File: src/rtl/brlite_svc_buffer_pkg.sv
// Types and constants shared by the BrLite service receive buffer and its FIFO.
package brlite_svc_buffer_pkg;

  localparam logic [1:0] BR_SVC_TGT = 2'd0;
  localparam logic [1:0] BR_SVC_ALL = 2'd1;
  localparam logic [1:0] BR_SVC_MON = 2'd2;
  localparam logic [1:0] BR_SVC_CLR = 2'd3;

  typedef struct packed {
    logic [7:0]  ksvc;
    logic [15:0] seq_source;
    logic [15:0] producer;
    logic [31:0] payload;
  } brlite_svc_t;

  typedef struct packed {
    logic [1:0]  service;
    logic [7:0]  ksvc;
    logic [15:0] seq_source;
    logic [15:0] producer;
    logic [31:0] payload;
  } brlite_flit_t;

  typedef enum logic [1:0] {
    RX_IDLE     = 2'd0,
    RX_ACK      = 2'd1,
    RX_WAIT_LOW = 2'd2
  } rx_state_e;

  localparam int unsigned BRLITE_SVC_W = $bits(brlite_svc_t);

  // Strip the routing service code; the NI only needs the message body.
  function automatic brlite_svc_t flit_to_svc(input brlite_flit_t f);
    brlite_svc_t s;
    s.ksvc       = f.ksvc;
    s.seq_source = f.seq_source;
    s.producer   = f.producer;
    s.payload    = f.payload;
    return s;
  endfunction

endpackage

File: src/rtl/brlite_svc_fifo.sv
// Generic synchronous FIFO with occupancy count; push ignored when full, pop ignored when empty.
module brlite_svc_fifo #(
  parameter int unsigned DEPTH = 8,
  parameter int unsigned WIDTH = 72
) (
  input  logic                    clk,
  input  logic                    rst_n,
  input  logic                    push,
  input  logic                    pop,
  input  logic [WIDTH-1:0]        din,
  output logic [WIDTH-1:0]        dout,
  output logic                    empty,
  output logic                    full,
  output logic [$clog2(DEPTH):0]  count
);

  localparam int unsigned AW = $clog2(DEPTH);
  localparam int unsigned CW = AW + 1;

  logic [WIDTH-1:0] mem [DEPTH];
  logic [AW-1:0]    wr_ptr;
  logic [AW-1:0]    rd_ptr;
  logic             do_push;
  logic             do_pop;

  assign empty   = (count == '0);
  assign full    = (count == CW'(DEPTH));
  assign do_push = push && !full;
  assign do_pop  = pop && !empty;
  assign dout    = mem[rd_ptr];

  // Pointers wrap naturally; count tracks occupancy independently.
  always_ff @(posedge clk) begin
    if (!rst_n) begin
      wr_ptr <= '0;
      rd_ptr <= '0;
      count  <= '0;
    end else begin
      if (do_push) wr_ptr <= wr_ptr + AW'(1);
      if (do_pop)  rd_ptr <= rd_ptr + AW'(1);
      case ({do_push, do_pop})
        2'b10:   count <= count + CW'(1);
        2'b01:   count <= count - CW'(1);
        default: count <= count;
      endcase
    end
  end

  always_ff @(posedge clk) begin
    if (do_push) mem[wr_ptr] <= din;
  end

endmodule

File: src/rtl/brlite_svc_buffer.sv
// BrLite local-port receive endpoint: req/ack capture, monitor filter, service FIFO to the NI.
// BRLITE_SVC_DROP_CNT_EN: drop-and-count flits that arrive while full instead of back-pressuring.
module brlite_svc_buffer
  import brlite_svc_buffer_pkg::*;
#(
  parameter int unsigned DEPTH = 8
`ifdef BRLITE_SVC_DROP_CNT_EN
  , parameter int unsigned DROP_CNT_W = 16
`endif
) (
  input  logic                   clk_i,
  input  logic                   rst_ni,
  input  logic                   br_req_i,
  output logic                   br_ack_o,
  input  brlite_flit_t           br_data_i,
  output logic                   br_svc_rx_o,
  input  logic                   br_svc_ack_i,
  output brlite_svc_t            br_svc_data_o,
  output logic [$clog2(DEPTH):0] br_svc_count_o
`ifdef BRLITE_SVC_DROP_CNT_EN
  , output logic [DROP_CNT_W-1:0] br_svc_drops_o
`endif
);

  rx_state_e   state_q;
  rx_state_e   state_d;
  logic        is_mon;
  logic        fifo_full;
  logic        fifo_empty;
  logic        accept_c;
  logic        push_c;
  logic        ack_d;
  logic        ack_q;
  brlite_svc_t fifo_din;
  brlite_svc_t fifo_dout;

  assign is_mon   = (br_data_i.service == BR_SVC_MON);
  assign fifo_din = flit_to_svc(br_data_i);

  // Capture decision uses the pre-edge fill level; no same-cycle bypass.
`ifdef BRLITE_SVC_DROP_CNT_EN
  assign accept_c = (state_q == RX_IDLE) && br_req_i;
`else
  assign accept_c = (state_q == RX_IDLE) && br_req_i && (is_mon || !fifo_full);
`endif

  always_ff @(posedge clk_i) begin
    if (!rst_ni) state_q <= RX_IDLE;
    else         state_q <= state_d;
  end

  always_comb begin
    state_d = state_q;
    case (state_q)
      RX_IDLE:     if (accept_c) state_d = RX_ACK;
      RX_ACK:      state_d = RX_WAIT_LOW;
      RX_WAIT_LOW: if (!br_req_i) state_d = RX_IDLE;
      default:     state_d = RX_IDLE;
    endcase
  end

  always_comb begin
    ack_d  = 1'b0;
    push_c = 1'b0;
    ack_d  = (state_d == RX_ACK);
    push_c = accept_c && !is_mon && !fifo_full;
  end

  always_ff @(posedge clk_i) begin
    if (!rst_ni) ack_q <= 1'b0;
    else         ack_q <= ack_d;
  end

  assign br_ack_o    = ack_q;
  assign br_svc_rx_o = !fifo_empty;
  assign br_svc_data_o = fifo_dout;

  brlite_svc_fifo #(
    .DEPTH (DEPTH),
    .WIDTH (BRLITE_SVC_W)
  ) u_fifo (
    .clk   (clk_i),
    .rst_n (rst_ni),
    .push  (push_c),
    .pop   (br_svc_ack_i),
    .din   (fifo_din),
    .dout  (fifo_dout),
    .empty (fifo_empty),
    .full  (fifo_full),
    .count (br_svc_count_o)
  );

`ifdef BRLITE_SVC_DROP_CNT_EN
  logic                  drop_c;
  logic [DROP_CNT_W-1:0] drops_q;

  assign drop_c = accept_c && !is_mon && fifo_full;

  // Saturating count of flits discarded for lack of space.
  always_ff @(posedge clk_i) begin
    if (!rst_ni)                          drops_q <= '0;
    else if (drop_c && (drops_q != '1))   drops_q <= drops_q + DROP_CNT_W'(1);
  end

  assign br_svc_drops_o = drops_q;
`endif

endmodule

File: config.mk
export PLATFORM = ihp-sg13g2
export DESIGN_NAME = brlite_svc_buffer
export DESIGN_NICKNAME = d
export VERILOG_FILES = /design/src/rtl/brlite_svc_buffer_pkg.sv /design/src/rtl/brlite_svc_fifo.sv /design/src/rtl/brlite_svc_buffer.sv
export SDC_FILE = /design/constraint.sdc
export NUM_CORES = 1
export LEC_CHECK = 0
export ABC_AREA = 1
export ABC_CLOCK_PERIOD_IN_PS = 1400
export BUFFER_PORTS_ARGS = -buffer_cell sg13g2_buf_2
export CAP_MARGIN = 20
export CORE_UTILIZATION = 54
export CTS_CLUSTER_DIAMETER = 200
export CTS_CLUSTER_SIZE = 6
export DETAILED_ROUTE_END_ITERATION = 7
export GPL_TIMING_DRIVEN = 0
export HOLD_SLACK_MARGIN = 0.03
export MAX_ROUTING_LAYER = Metal4
export PLACE_DENSITY = 0.78
export RECOVER_POWER = 100
export SLEW_MARGIN = 20
export SYNTH_ARGS = -nofsm -noshare
export SYNTH_HDL_FRONTEND = slang
export SYNTH_SLANG_ARGS = --single-unit
File: constraint.sdc
create_clock -name clk_i -period 1.4 [get_ports clk_i]
set_clock_uncertainty 0.05 [all_clocks]
set_input_delay 0.28 -clock clk_i [delete_from_list [all_inputs] [get_ports clk_i]]
set_output_delay 0.28 -clock clk_i [all_outputs]
set_load 0.005 [all_outputs]
# Word level (Yosys, flattened, before mapping)
# Memories as Yosys holds them, arrays and structs flattened. A register that Yosys moved wholly into a read port is not among the register bits.
# Index checks and enable logic that the tools add are counted.
dict set report op_classes {
  n_addsub 4
  eq_ne 7
  mux 8
  reduce_logical 13
}
# operator n
set ops {}
lappend ops {{case mux 4 bit (2 select lines)} 1}
lappend ops {{adder 3 x 1 -> 3 bit (second input constant)} 2}
lappend ops {{equality test 2 x 1 -> 1 bit (second input constant)} 3}
lappend ops {{equality test 2 bit (second input constant)} 3}
lappend ops {{logical AND 1 bit} 6}
lappend ops {{two-way mux 3 bit} 2}
lappend ops {{case mux 2 bit (3 select lines)} 1}
lappend ops {{adder 4 x 1 -> 4 bit (second input constant)} 1}
lappend ops {{equality test 4 bit (second input constant)} 1}
lappend ops {{zero test 4 bit} 1}
lappend ops {{two-way mux 2 bit} 2}
lappend ops {{subtractor 4 x 1 -> 4 bit (second input constant)} 1}
lappend ops {{zero test 1 bit} 3}
lappend ops {{zero test 2 bit} 1}
lappend ops {{two-way mux 1 bit} 2}
lappend ops {{nonzero test 2 bit} 1}
lappend ops {{logical OR 1 bit} 1}
dict set report word_totals {
  ff_bits 13
  mem_bits_rw 576
  in_bits 78
  word_cells 38
  mem_count 1
}
# name depth width rd rd_ports_with_merged_regs wr line
set mem_list {}
lappend mem_list {u_fifo.mem 8 72 1 1 1 brlite_svc_fifo.sv:20} ;# logic [WIDTH-1:0] mem [DEPTH];

# Depth between registers and ports, before layout
# Gate-level depths: netlist (run 1).
dict set report logic_depth {
  ltp_word 9
  ltp_mapped 13
  depth_no_buf 11
}

# Hierarchy
# From an unflattened synthesis (run 1), not the netlist that was laid out.
dict set report unflattened {
  cells_unflattened 3309
  hier_area_um2 52682.0
}
# module n_inst cells_per_inst area_each_um2 seq_area_each_um2
set by_module_without_submodules {}
lappend by_module_without_submodules {brlite_svc_fifo 1 3294 52458.9 28854.4}
lappend by_module_without_submodules {brlite_svc_buffer 1 15 223.2 98.0}

# Least setup slack after synthesis (run 1)
# OpenSTA, ideal clock, no wires.
dict set report synth_path {
  path_kind {in2reg}
  start {input br_data_i[72] in the netlist's numbering}
  end {memory u_fifo.mem[7][21]}
  setup_ns 0.127
  t_arrival_ns 1.234
  required_ns 1.223
  setup_slack_ns -0.011
  stages 12
  path_buffers 4
  path_cell_list {inv_1 a21oi_1 nand2_2 nand3_1 buf_8 nor2_2 inv_2 nor3_1 buf_8 buf_16 buf_16 a21oi_1}
}
dict set report synth_between {
  elab_chain_len 8
}
# item line
set synth_rtl {}
lappend synth_rtl {{start: declaration} brlite_svc_buffer.sv:15} ;# input brlite_flit_t br_data_i,
lappend synth_rtl {{equality test 2 bit (*)} brlite_svc_buffer.sv:37} ;# assign is_mon = (br_data_i.service == BR_SVC_MON);
lappend synth_rtl {{logical OR 1 bit} brlite_svc_buffer.sv:44} ;# assign accept_c = (state_q == RX_IDLE) && br_req_i && (is_mon || !fifo_full);
lappend synth_rtl {{logical AND 1 bit} brlite_svc_buffer.sv:44}
lappend synth_rtl {{logical AND 1 bit (*) (2 in a row)} brlite_svc_buffer.sv:66} ;# push_c = accept_c && !is_mon && !fifo_full;
lappend synth_rtl {{logical AND 1 bit (*)} brlite_svc_fifo.sv:28} ;# assign do_push = push && !full;
lappend synth_rtl {{two-way mux 1 bit (*)} brlite_svc_fifo.sv:50} ;# if (do_push) mem[wr_ptr] <= din;
lappend synth_rtl {{two-way mux 1 bit (implied by the code) (*)} brlite_svc_fifo.sv:50}
lappend synth_rtl {{end: declaration} brlite_svc_fifo.sv:20}
# Mark *: on every way between the ends. The rest lies on a longest branch, timed or not.

==> flow_summary_export.csv, run 1 <==
group,metric,value,unit
status,status,"complete, but fails checks",
status,violations,"fanout limit, setup timing",
sta,slew_headroom,0.8900,
synth,synth.avg_cell_area,16.56,um2
final_layout,final_nets,4277,
cts,cts_buffers,116,
final_layout,drive_above_1_share,0.1838,
cts,clkSinkCount,591,
worst_setup_path,end_kind,"output pin",
grt,busiest_layer,"Metal2",
die,taps,0,
worst_setup_path,cp_data_arrival_time,1.62,ns
sta,finalWorstSetupSlack,-0.5528,ns
synth,ys_seq_elements,591,
sta,report.final.slew_viol_count,0,
placed_design,globalplace.congestion,0.6315,
worst_hold_path,min_from,"rst_ni",
cts,cts_tree,"built",
worst_setup_path,r2r_slack,-0.51,ns
placed_design,dp_hpwl,94.61,mm
worst_setup_path,cpMostUsedCell,"buf_16",
sta,hold_viol,0,
grt,grt_pass1_vias,25069,
die,rows,80,
final_layout,stdcell_count,4211,
die,fp.coreArea,92610,um2
cts,root_buffer,"buf_16",
drt,drt_first_pass_iters,5,
final_layout,final_cell_area,69370,um2
worst_setup_path,rr_endpoint,"u_fifo.mem[1][29]",
worst_setup_path,crit_fanout,8,
grt,gr-usage-metal2,0.3480,
drt,drc,0,
sta,period_share,1.395,
sta,fin_crit,1.953,ns
grt,track_usage,0.1962,
grt,grt_util_metal4,0.01747,
worst_setup_path,r2r_start,"u_fifo.count[1]",
synth,syn-cell-area,50860,um2
sta,setup_violations,651,
drt,wire_per_inst,32.54,um
grt,grt_max_degree,17,
worst_setup_path,cp_slowest_stage_delay,0.21,ns
drt,drtIter0Drc,2010,
cts,clockBufferDepth,3,
worst_setup_path,cp_slowest_cell,"dfrbpq_2",
worst_setup_path,worst_setup_path_start_kind,"flop",
synth,synth_cell_types,26,
pwr,p_per_area,871.7,nW/um2
worst_setup_path,ff2ff_path_depth,14,
sta,fmax,512.1,MHz
die,fp.dieH,341.9,um
final_layout,insertedDiodeCount,0,
die,die_area,116900,um2
die,initial_core_util,0.5492,
pwr,vdd_drop_max,37.03,mV
sta,drv_fanout,1,
die,ios,156,
worst_hold_path,hold_end,"state_q[1]",
drt,drtAntennaViolNets,0,
sta,setup-tns-final,-214.94,ns
drt,vias,26148,
worst_setup_path,crit_type,"reg2out",
grt,grt_antenna_before_repair,0,
synth,yosys_warnings,1,
pwr,power_leakage,2114,nW
drt,totalWireLength,137.0,mm
run,cap_violations,0,
grt,grt_first_pass_wirelength,191.1,mm
cts,path_clk_slew,0.02,ns
drt,via_per_inst,6.209,
grt,grt_overflow,0,
placed_design,placed_cell_area,58210,um2
worst_setup_path,cp_cell_sequence,"buf_16 > inv_16 > buf_16 > buf_16 > buf_2 > buf_8 > a21oi_1 > o21ai_1 > o21ai_1 > mux2_1 > buf_2",
die,die_x,341.9,um
placed_design,port_buffers,154,
synth,synth-seq-area-share,0.5692,
sta,tightest_slew,0.2757,ns
cts,clkLatencyLatePin,0.35,ns
worst_hold_path,hold_depth,3,
grt,use_metal3,0.2177,
sta,rsz0062_at_grt,"yes",
placed_design,dpl.cell_count,4045,
worst_hold_path,hold_path_class,"in2reg",
final_layout,area_delta_synth_final,36.39,%
cts,cts_htree_levels,4,
synth,syn_inst,3072,
worst_setup_path,crit_required,1.07,ns
cell usage in the layout (no fill, tap or decap), types with 4 or more instances in the layout:
| cell | n |
|---|---|
| nor3_1 | 7 |
| mux2_1 | 58 |
| buf_8 | 149 |
| dfrbpq_1 | 588 |
| o21ai_1 | 940 |
| a21oi_1 | 171 |
| tiehi | 591 |
| buf_16 | 202 |
| buf_2 | 252 |
| buf_1 | 103 |
| nor2_2 | 4 |
| inv_1 | 228 |
| nand2_2 | 6 |
| a21oi_2 | 53 |
| nand3_1 | 6 |
| nand2_1 | 515 |
| buf_4 | 81 |
| mux2_2 | 14 |
| nor2_1 | 223 |
critical path, delay by kind of cell (launching register included):
kind	cells	cell delay (ns)
buf+inv	7	0.60
compound gates	3	0.30
flops	1	0.21
mux	1	0.15
Yosys cell counts:
library cell	n	share of area
dfrbpq_1	591	0.57
nand4_1	2	0.00043
nand2_1	517	0.074
buf_8	20	0.0093
nand3_1	6	0.0011
nand2b_2	1	0.00029
buf_1	89	0.013
mux2_1	72	0.026
nor3_2	1	0.00032
a21oi_1	223	0.040
inv_1	231	0.025
nand2_2	4	0.00086
buf_4	50	0.014
a21oi_2	1	0.00029
nor2_1	223	0.032
buf_16	13	0.012
tiehi	1	0.00014
xnor2_1	2	0.00057
nor2b_2	2	0.00050
and3_1	1	0.00025
o21ai_1	940	0.17
nor3_1	8	0.0014
nor2_2	4	0.00086
buf_2	67	0.012
inv_2	2	0.00029
nand3b_1	1	0.00025
report_power, final:
group | internal, mW | switching, mW | total [mW]
registers | 27.8 | 1.29 | 29.1
logic | 5.47 | 6.69 | 12.2
clock network | 13.4 | 5.85 | 19.2
total | 46.6 | 13.8 | 60.5
cells by family (layout without fill, tap and decap cells):
logic type / Yosys count / in the layout / synth area share
buf+inv: 472 / 1021 / 0.08480
simple gates: 770 / 770 / 0.1118
other cells: 1 / 591 / 0.0001427
mux: 72 / 72 / 0.02568
compound gates: 1164 / 1164 / 0.2077
flops: 591 / 591 / 0.5692
xor+xnor: 2 / 2 / 0.0005708
worst max-delay path by stage:
stage	end	slack, ns	cells past startpoint
5_1_grt	br_svc_data_o[70]	-0.71	11
2_1_floorplan	u_fifo.mem[3][11]	0.03	13
3_3_place_gp	br_svc_data_o[27]	-0.83	7
6_report	br_svc_data_o[70]	-0.55	11
3_5_place_dp	u_fifo.mem[7][24]	-1.56	16
4_1_cts	br_svc_data_o[21]	-0.64	13
metal layers:
layer	routed length (um)	vias to the layer above
Metal1	-	12410
Metal3	56510	1414
Metal2	67970	12324
Metal4	12540	0
Metal5	0	-
flip-flops by register name (all words and copies together) (netlist names), named ones only:
signal / flops
u_fifo.count: 4
u_fifo.mem: 576
state_q: 2
u_fifo.rd_ptr: 3
u_fifo.wr_ptr: 3
area by class of cell:
cell class	instances	area (um2)
timing repair buffer	425	6597
clock buffer	130	5875
buffer	233	4431
multi-input combinational	2008	17910
inverter	233	1308
sequential	591	28960
tie	591	4289
fill	3623	23240
timing repair:
item | 4_1_cts | 5_1_grt
gates resized for setup | 534 | 221
setup buffers | 16 | 25
endpoints found under the hold margin | 1 | 0
hold buffers | 1 | 0
pin swaps | 55 | 50
setup endpoints to repair | 650 | 653
through the flow:
stage / total power, mW / setup slack [ns] / hold WS, ns / util
finish: 60.47 / -0.5528 / 0.09963 / 0.7491
floorplan: 34.78 / 0.02832 / 0.2064 / -
detailed placement: 39.02 / -1.564 / 0.2305 / 0.6286
global route: 62.30 / -0.7069 / 0.05405 / 0.7491
global placement: 38.23 / -0.8344 / 0.2218 / 0.6106
CTS: 59.04 / -0.6376 / 0.05197 / 0.7290
Note: power is estimated with default switching activity, not from simulation.
==> run 2: changes to the inputs <==
--- a/config.mk
+++ b/config.mk
@@ -5,7 +5,6 @@
 export SDC_FILE = /design/constraint.sdc
 export NUM_CORES = 1
 export LEC_CHECK = 0
-export ABC_AREA = 1
 export ABC_CLOCK_PERIOD_IN_PS = 1400
 export BUFFER_PORTS_ARGS = -buffer_cell sg13g2_buf_2
 export CAP_MARGIN = 20
==> flow_summary_export.csv, run 2 <==
group,metric,value,unit
status,status,"complete, but fails checks",
status,violations,"fanout limit, setup timing",
synth,synthMostInstantiatedCell,"mux2_1",
cts,clkLatencyLatePin,0.35,ns
drt,drtIter0Drc,690,
sta,slew_headroom,0.8947,
worst_setup_path,worst-path-buf-inv,7,
synth,ys_seq_elements,591,
worst_hold_path,hold_path_class,"in2reg",
die,die_x,339.2,um
worst_setup_path,cp_slowest_cell,"nand4_1",
sta,rsz0062_at_grt,"yes",
synth,yosys_warnings,1,
sta,drv_fanout,1,
cts,root_buffer,"buf_16",
synth,synth_top_area_frac,0.5796,
worst_setup_path,cp_cell_sequence,"nor2_1 > nand3_1 > buf_1 > a21oi_1 > nand4_1 > buf_8 > buf_16 > buf_16 > buf_16 > buf_16 > buf_16 > mux2_1",
pwr,netSwitchingPower,9.769,mW
grt,grt_max_degree,17,
synth,synth-seq-area-share,0.5796,
die,initial_core_util,0.5437,
final_layout,mostFrequentLayoutCells,"647 x mux2_1, 591 x tiehi, 585 x dfrbpq_1",
sta,fmax,572.9,MHz
final_layout,regMostFlops,"u_fifo.mem",
final_layout,largest_reg_flops,576,
worst_setup_path,crit_type,"reg2reg",
placed_design,dp_hpwl,65.17,mm
run,cap_violations,0,
cts,path_clk_slew,0.02,ns
sta,setup-tns-final,-127.65,ns
grt,track_usage,0.1506,
die,taps,0,
cts,cts_tree,"built",
worst_setup_path,crit_fanout,8,
synth,synthFlopType,"dfrbpq_1",
synth,synth_cell_types,30,
drt,drt_first_pass_iters,5,
cts,clockBufferDepth,3,
pwr,power_frac_comb,0.143,
sta,period_share,1.247,
pwr,swShare,0.1799,
sta,report.final.slew_viol_count,0,
synth,synthTopCellsByCount,"653 x mux2_1, 591 x dfrbpq_1, 144 x mux4_1",
die,fp.coreArea,91880,um2
grt,grt_first_pass_wirelength,143.9,mm
sta,tightest_slew,0.2640,ns
final_layout,drive_above_1_share,0.1916,
drt,wl_metal4,2.533,mm
placed_design,port_buffers,83,
sta,hold_viol,0,
drt,dr_wl_metal3,43.01,mm
final_layout,final_nets,2785,
synth,synth.avg_cell_area,30.54,um2
drt,totalWireLength,102.3,mm
synth,yosys.area.top_type,"dfrbpq_1",
final_layout,nFillCells,3027,
worst_setup_path,cp_slowest_stage_delay,0.24,ns
pwr,p_total,54.31,mW
drt,via_per_inst,5.987,
worst_setup_path,worst_setup_path_start_kind,"flop",
drt,drt-metal2-wl,56.79,mm
pwr,vdd_drop_max,11.35,mV
drt,drtAntennaViolNets,0,
final_layout,multi_input_area,17920,um2
cts,cts_htree_levels,4,
die,die_area,115000,um2
pwr,power_leakage,2223,nW
sta,fin_crit,1.745,ns
worst_setup_path,path_delay_family,"buffers and inverters",
cts,cts.hold.buffers_added,0,
pwr,power_frac_seq,0.503,
cts,cts_buffers,116,
final_layout,top_regs,"u_fifo.mem: 576 flops, u_fifo.count: 4 flops",
grt,grt_overflow,0,
synth,syn_inst,1636,
worst_setup_path,crit_required,1.58,ns
die,fp.dieH,339.2,um
pwr,p_per_area,785.3,nW/um2
die,ios,156,
cts,clkSinkCount,591,
worst_setup_path,cpMostUsedCell,"buf_16",
sta,setup_violations,647,
worst_setup_path,cp_data_arrival_time,1.92,ns
worst_setup_path,end_kind,"flop",
die,rows,80,
final_layout,insertedDiodeCount,0,
drt,vias,16280,
drt,drc,0,
final_layout,final_common_cell,"mux2_1",
synth,synth.area.top_cells,"dfrbpq_1 58%, mux2_1 24%, mux4_1 11%",
pwr,clkPwrFrac,0.353,
final_layout,area_delta_synth_final,38.45,%
drt,wire_per_inst,37.64,um
grt,grt_pass1_vias,17649,
placed_design,globalplace.congestion,0.6041,
sta,finalWorstSetupSlack,-0.3454,ns
final_layout,seqCellArea,28960,um2
pwr,intPower,44.54,mW
synth,syn-cell-area,49960,um2
grt,grt_antenna_before_repair,0,
-- run 2: cell count changes in the layout (fill, tap and decap cells not counted), sizes merged, moves of 2 or more --
cell,change
nor2,-217
buf,-107
nor4,+3
nand4,+2
nor3,-5
mux2,+581
xnor2,+2
inv,-227
xor2,+2
o21ai,-937
mux4,+144
nand2,-518
a21oi,-218
and2,+2
-- run 2: kinds of logic (layout without fill, tap and decap cells) --
kind of cell | count (synthesis) | in the layout | synth area share
mux | 797 | 797 | 0.3470
other cells | 1 | 591 | 0.0001453
simple gates | 38 | 38 | 0.007809
xor+xnor | 6 | 6 | 0.001743
flops | 591 | 591 | 0.5796
buf+inv | 193 | 686 | 0.06174
compound gates | 10 | 10 | 0.001998
-- run 2: power groups by stage --
stage	registers, mW	logic, mW	clock network, mW
3_3_place_gp	27.3	6.61	0
5_1_grt	27.5	8.40	19.9
3_5_place_dp	27.4	6.87	0
6_report	27.3	7.79	19.2
2_1_floorplan	27.1	4.71	0
4_1_cts	27.3	7.64	19.1
-- run 2: per-stage QoR --
stage | cells | worst slack (ns) | utilization | hold WS [ns] | instance area, um2
floorplan | 2226 | 0.02632 | - | 0.2486 | 54240
global placement | 2309 | -0.4925 | 0.5985 | 0.2576 | 54990
detailed placement | 2414 | -1.358 | 0.6068 | 0.2591 | 55750
CTS | 2613 | -0.4022 | 0.7186 | 0.03714 | 66020
global route | 2719 | -0.4603 | 0.7528 | 0.03734 | 69160
finish | 2719 | -0.3454 | 0.7528 | 0.06612 | 69160
-- run 2: repair_timing --
action / 4_1_cts / 5_1_grt
resized for setup: 432 / 206
setup endpoints to repair: 649 / 630
setup buffers: 72 / 133
pin swaps: 10 / 9
-- run 2: area by class of cell --
| class | instances | area share |
|---|---|---|
| clock buffer | 130 | 0.08494 |
| sequential | 591 | 0.4188 |
| buffer | 162 | 0.04607 |
| tie | 591 | 0.06201 |
| inverter | 6 | 0.0004722 |
| timing repair buffer | 388 | 0.1287 |
| multi-input combinational | 851 | 0.2590 |
-- run 2: metal layers --
| metal | up-vias | track usage | part of all wire |
|---|---|---|---|
| Metal1 | 8272 | - | - |
| Metal2 | 7733 | 0.2691 | 0.55 |
| Metal3 | 275 | 0.1722 | 0.42 |
| Metal4 | 0 | 0.004905 | 0.025 |
| Metal5 | - | - | 0 |
-- run 2: path summary, 6_finish.rpt --
| check | from | slack (ns) | depth (start not counted) | endpoint |
|---|---|---|---|---|
| worst max register to register | state_q[1] | -0.35 | 12 | u_fifo.mem[7][53] |
| worst max-delay path | state_q[1] | -0.35 | 12 | u_fifo.mem[7][53] |
| worst min register to register | u_fifo.mem[0][14] | 0.26 | 1 | u_fifo.mem[0][14] |
| worst min-delay path | br_req_i | 0.07 | 2 | state_q[0] |
==> run 3: changes to the inputs <==
--- a/config.mk
+++ b/config.mk
@@ -5,17 +5,19 @@
 export SDC_FILE = /design/constraint.sdc
 export NUM_CORES = 1
 export LEC_CHECK = 0
-export ABC_CLOCK_PERIOD_IN_PS = 1400
+export ABC_CLOCK_PERIOD_IN_PS = 1990
 export BUFFER_PORTS_ARGS = -buffer_cell sg13g2_buf_2
 export CAP_MARGIN = 20
-export CORE_UTILIZATION = 54
+export CELL_PAD_IN_SITES_DETAIL_PLACEMENT = 1
+export CELL_PAD_IN_SITES_GLOBAL_PLACEMENT = 2
+export CORE_UTILIZATION = 48
 export CTS_CLUSTER_DIAMETER = 200
 export CTS_CLUSTER_SIZE = 6
 export DETAILED_ROUTE_END_ITERATION = 7
 export GPL_TIMING_DRIVEN = 0
 export HOLD_SLACK_MARGIN = 0.03
 export MAX_ROUTING_LAYER = Metal4
-export PLACE_DENSITY = 0.78
+export PLACE_DENSITY_LB_ADDON = 0.1
 export RECOVER_POWER = 100
 export SLEW_MARGIN = 20
 export SYNTH_ARGS = -nofsm -noshare
==> constraint.sdc (replaced) <==
create_clock -name clk_i -period 1.99 [get_ports clk_i]
set_clock_uncertainty 0.05 [all_clocks]
set_input_delay 0.398 -clock clk_i [delete_from_list [all_inputs] [get_ports clk_i]]
set_output_delay 0.398 -clock clk_i [all_outputs]
set_load 0.005 [all_outputs]
==> flow_summary_export.csv, run 3 (synthesized netlist as in run 2, its figures left out) <==
group,metric,value,unit
status,status,"complete, but fails checks",
status,violations,"fanout limit",
pwr,power_frac_comb,0.135,
final_layout,area_delta_synth_final,24.91,%
drt,wl_metal4,252,um
final_layout,stdcell_count,2544,
placed_design,dpl_worst_slack,-0.8531,ns
worst_setup_path,crit_required,1.54,ns
grt,grt_first_pass_wirelength,140.0,mm
run,cap_violations,0,
worst_setup_path,worst_setup_path_start_kind,"flop",
pwr,power_frac_seq,0.508,
final_layout,drive_above_1_share,0.1608,
grt,grt_overflow,0,
die,taps,0,
pwr,p_total,37.73,mW
final_layout,insertedDiodeCount,0,
grt,grt_pass1_vias,17358,
grt,grt_antenna_before_repair,0,
drt,drt-metal2-wl,49.79,mm
cts,root_buffer,"buf_16",
drt,wire_per_inst,37.28,um
placed_design,port_buffers,83,
grt,track_usage,0.1331,
drt,vias,14844,
worst_setup_path,cp_data_arrival_time,1.43,ns
drt,drtAntennaViolNets,0,
drt,via_per_inst,5.835,
drt,drtIter0Drc,488,
worst_setup_path,end_kind,"output pin",
sta,fmax,531.2,MHz
final_layout,regMostFlops,"u_fifo.mem",
placed_design,dpl.cell_count,2414,
final_layout,top_regs,"u_fifo.mem: 576 flops, u_fifo.count: 4 flops",
sta,fin_crit,1.883,ns
cts,cts_buffers,116,
pwr,intPower,31.06,mW
pwr,swShare,0.1766,
die,ios,156,
die,rows,84,
die,die_area,127900,um2
die,initial_core_util,0.4885,
cts,cts_tree,"built",
pwr,p_per_area,604.6,nW/um2
drt,drc,0,
cts,clkSinkCount,591,
worst_setup_path,crit_type,"reg2out",
sta,rsz0062_at_grt,"yes",
cts,cts.hold.buffers_added,0,
final_layout,multi_input_area,17920,um2
drt,totalWireLength,94.84,mm
sta,hold_viol,0,
final_layout,largest_reg_flops,576,
worst_setup_path,crit_fanout,8,
sta,period_share,0.9461,
sta,finalWorstSetupSlack,0.1073,ns
drt,dr_wl_metal3,44.80,mm
pwr,clkPwrFrac,0.357,
sta,slew_headroom,0.8839,
cts,path_clk_slew,0.02,ns
drt,drt_first_pass_iters,4,
cts,clkLatencyLatePin,0.35,ns
sta,tightest_slew,0.2911,ns
final_layout,final_common_cell,"mux2_1",
placed_design,dp_hpwl,68.18,mm
final_layout,seqCellArea,28950,um2
die,die_x,357.6,um
die,fp.coreArea,102300,um2
cts,clockBufferDepth,3,
grt,grt_max_degree,17,
worst_hold_path,hold_path_class,"in2reg",
cts,cts_htree_levels,4,
pwr,power_leakage,2828,nW
sta,setup_violations,0,
final_layout,nFillCells,5372,
final_layout,mostFrequentLayoutCells,"649 x mux2_1, 591 x tiehi, 590 x dfrbpq_1",
die,fp.dieH,357.6,um
sta,drv_fanout,1,
sta,setup-tns-final,0,ns
pwr,vdd_drop_max,8.357,mV
pwr,netSwitchingPower,6.664,mW
placed_design,globalplace.congestion,0.6184,
final_layout,final_nets,2610,
sta,report.final.slew_viol_count,0,
run 3: layout make-up:
class | instances | area share
flip-flops and latches | 591 | 0.4640
plain buffers | 185 | 0.04545
multi-input cells | 851 | 0.2872
inverters | 6 | 0.0005234
clock buffers | 130 | 0.09415
repair buffers | 190 | 0.03998
tie cells | 591 | 0.06874
run 3: routing by layer:
layer | GRT usage | share of wire
Metal4 | 0 | 0.0027
Metal3 | 0.1671 | 0.47
Metal2 | 0.2237 | 0.52
Metal5 | - | 0
run 3: metrics by stage:
stage          area, um2    util  hold slack (ns)
2_1_floorplan      54240       -           0.2486
3_3_place_gp       54990  0.5377           0.2577
3_5_place_dp       55750  0.5452           0.2592
4_1_cts            62410  0.6103           0.1278
5_1_grt            62400  0.6102           0.1281
6_report           62400  0.6102           0.1828
run 3: path summary, 6_finish.rpt:
path                            slack, ns  cells past startpoint                 to               from
worst max-delay path                 0.11                      6  br_svc_data_o[17]               flop
worst min-delay path                 0.18                      2         state_q[0]           br_req_i
worst max register to register       0.13                     10  u_fifo.mem[5][62]         state_q[0]
worst min register to register       0.26                      1  u_fifo.mem[4][46]  u_fifo.mem[4][46]
run 3: power by group through the flow:
stage                     Sequential (mW)  Clock [mW]  Combinational, mW
after floorplan                      19.0           0               3.31
after global placement               19.2           0               4.73
after detailed placement             19.3           0               4.91
after CTS                            19.2        13.6               5.14
after global routing                 19.3        14.0               5.55
final                                19.2        13.5               5.10
run 3: critical path, cell delays in order, from the launching register on:
cell and delay (ns):
dfrbpq_2 0.21, buf_8 0.12, buf_4 0.14, buf_8 0.12
mux4_1 0.25, mux2_2 0.16, buf_2 0.09
run 3: timing repair:
| item | 4_1_cts | 5_1_grt |
|---|---|---|
| endpoints found under the setup margin | 619 | 456 |
| resized for setup | 182 | 71 |
| setup buffers | 1 | 1 |
| pin swaps | 1 | 1 |
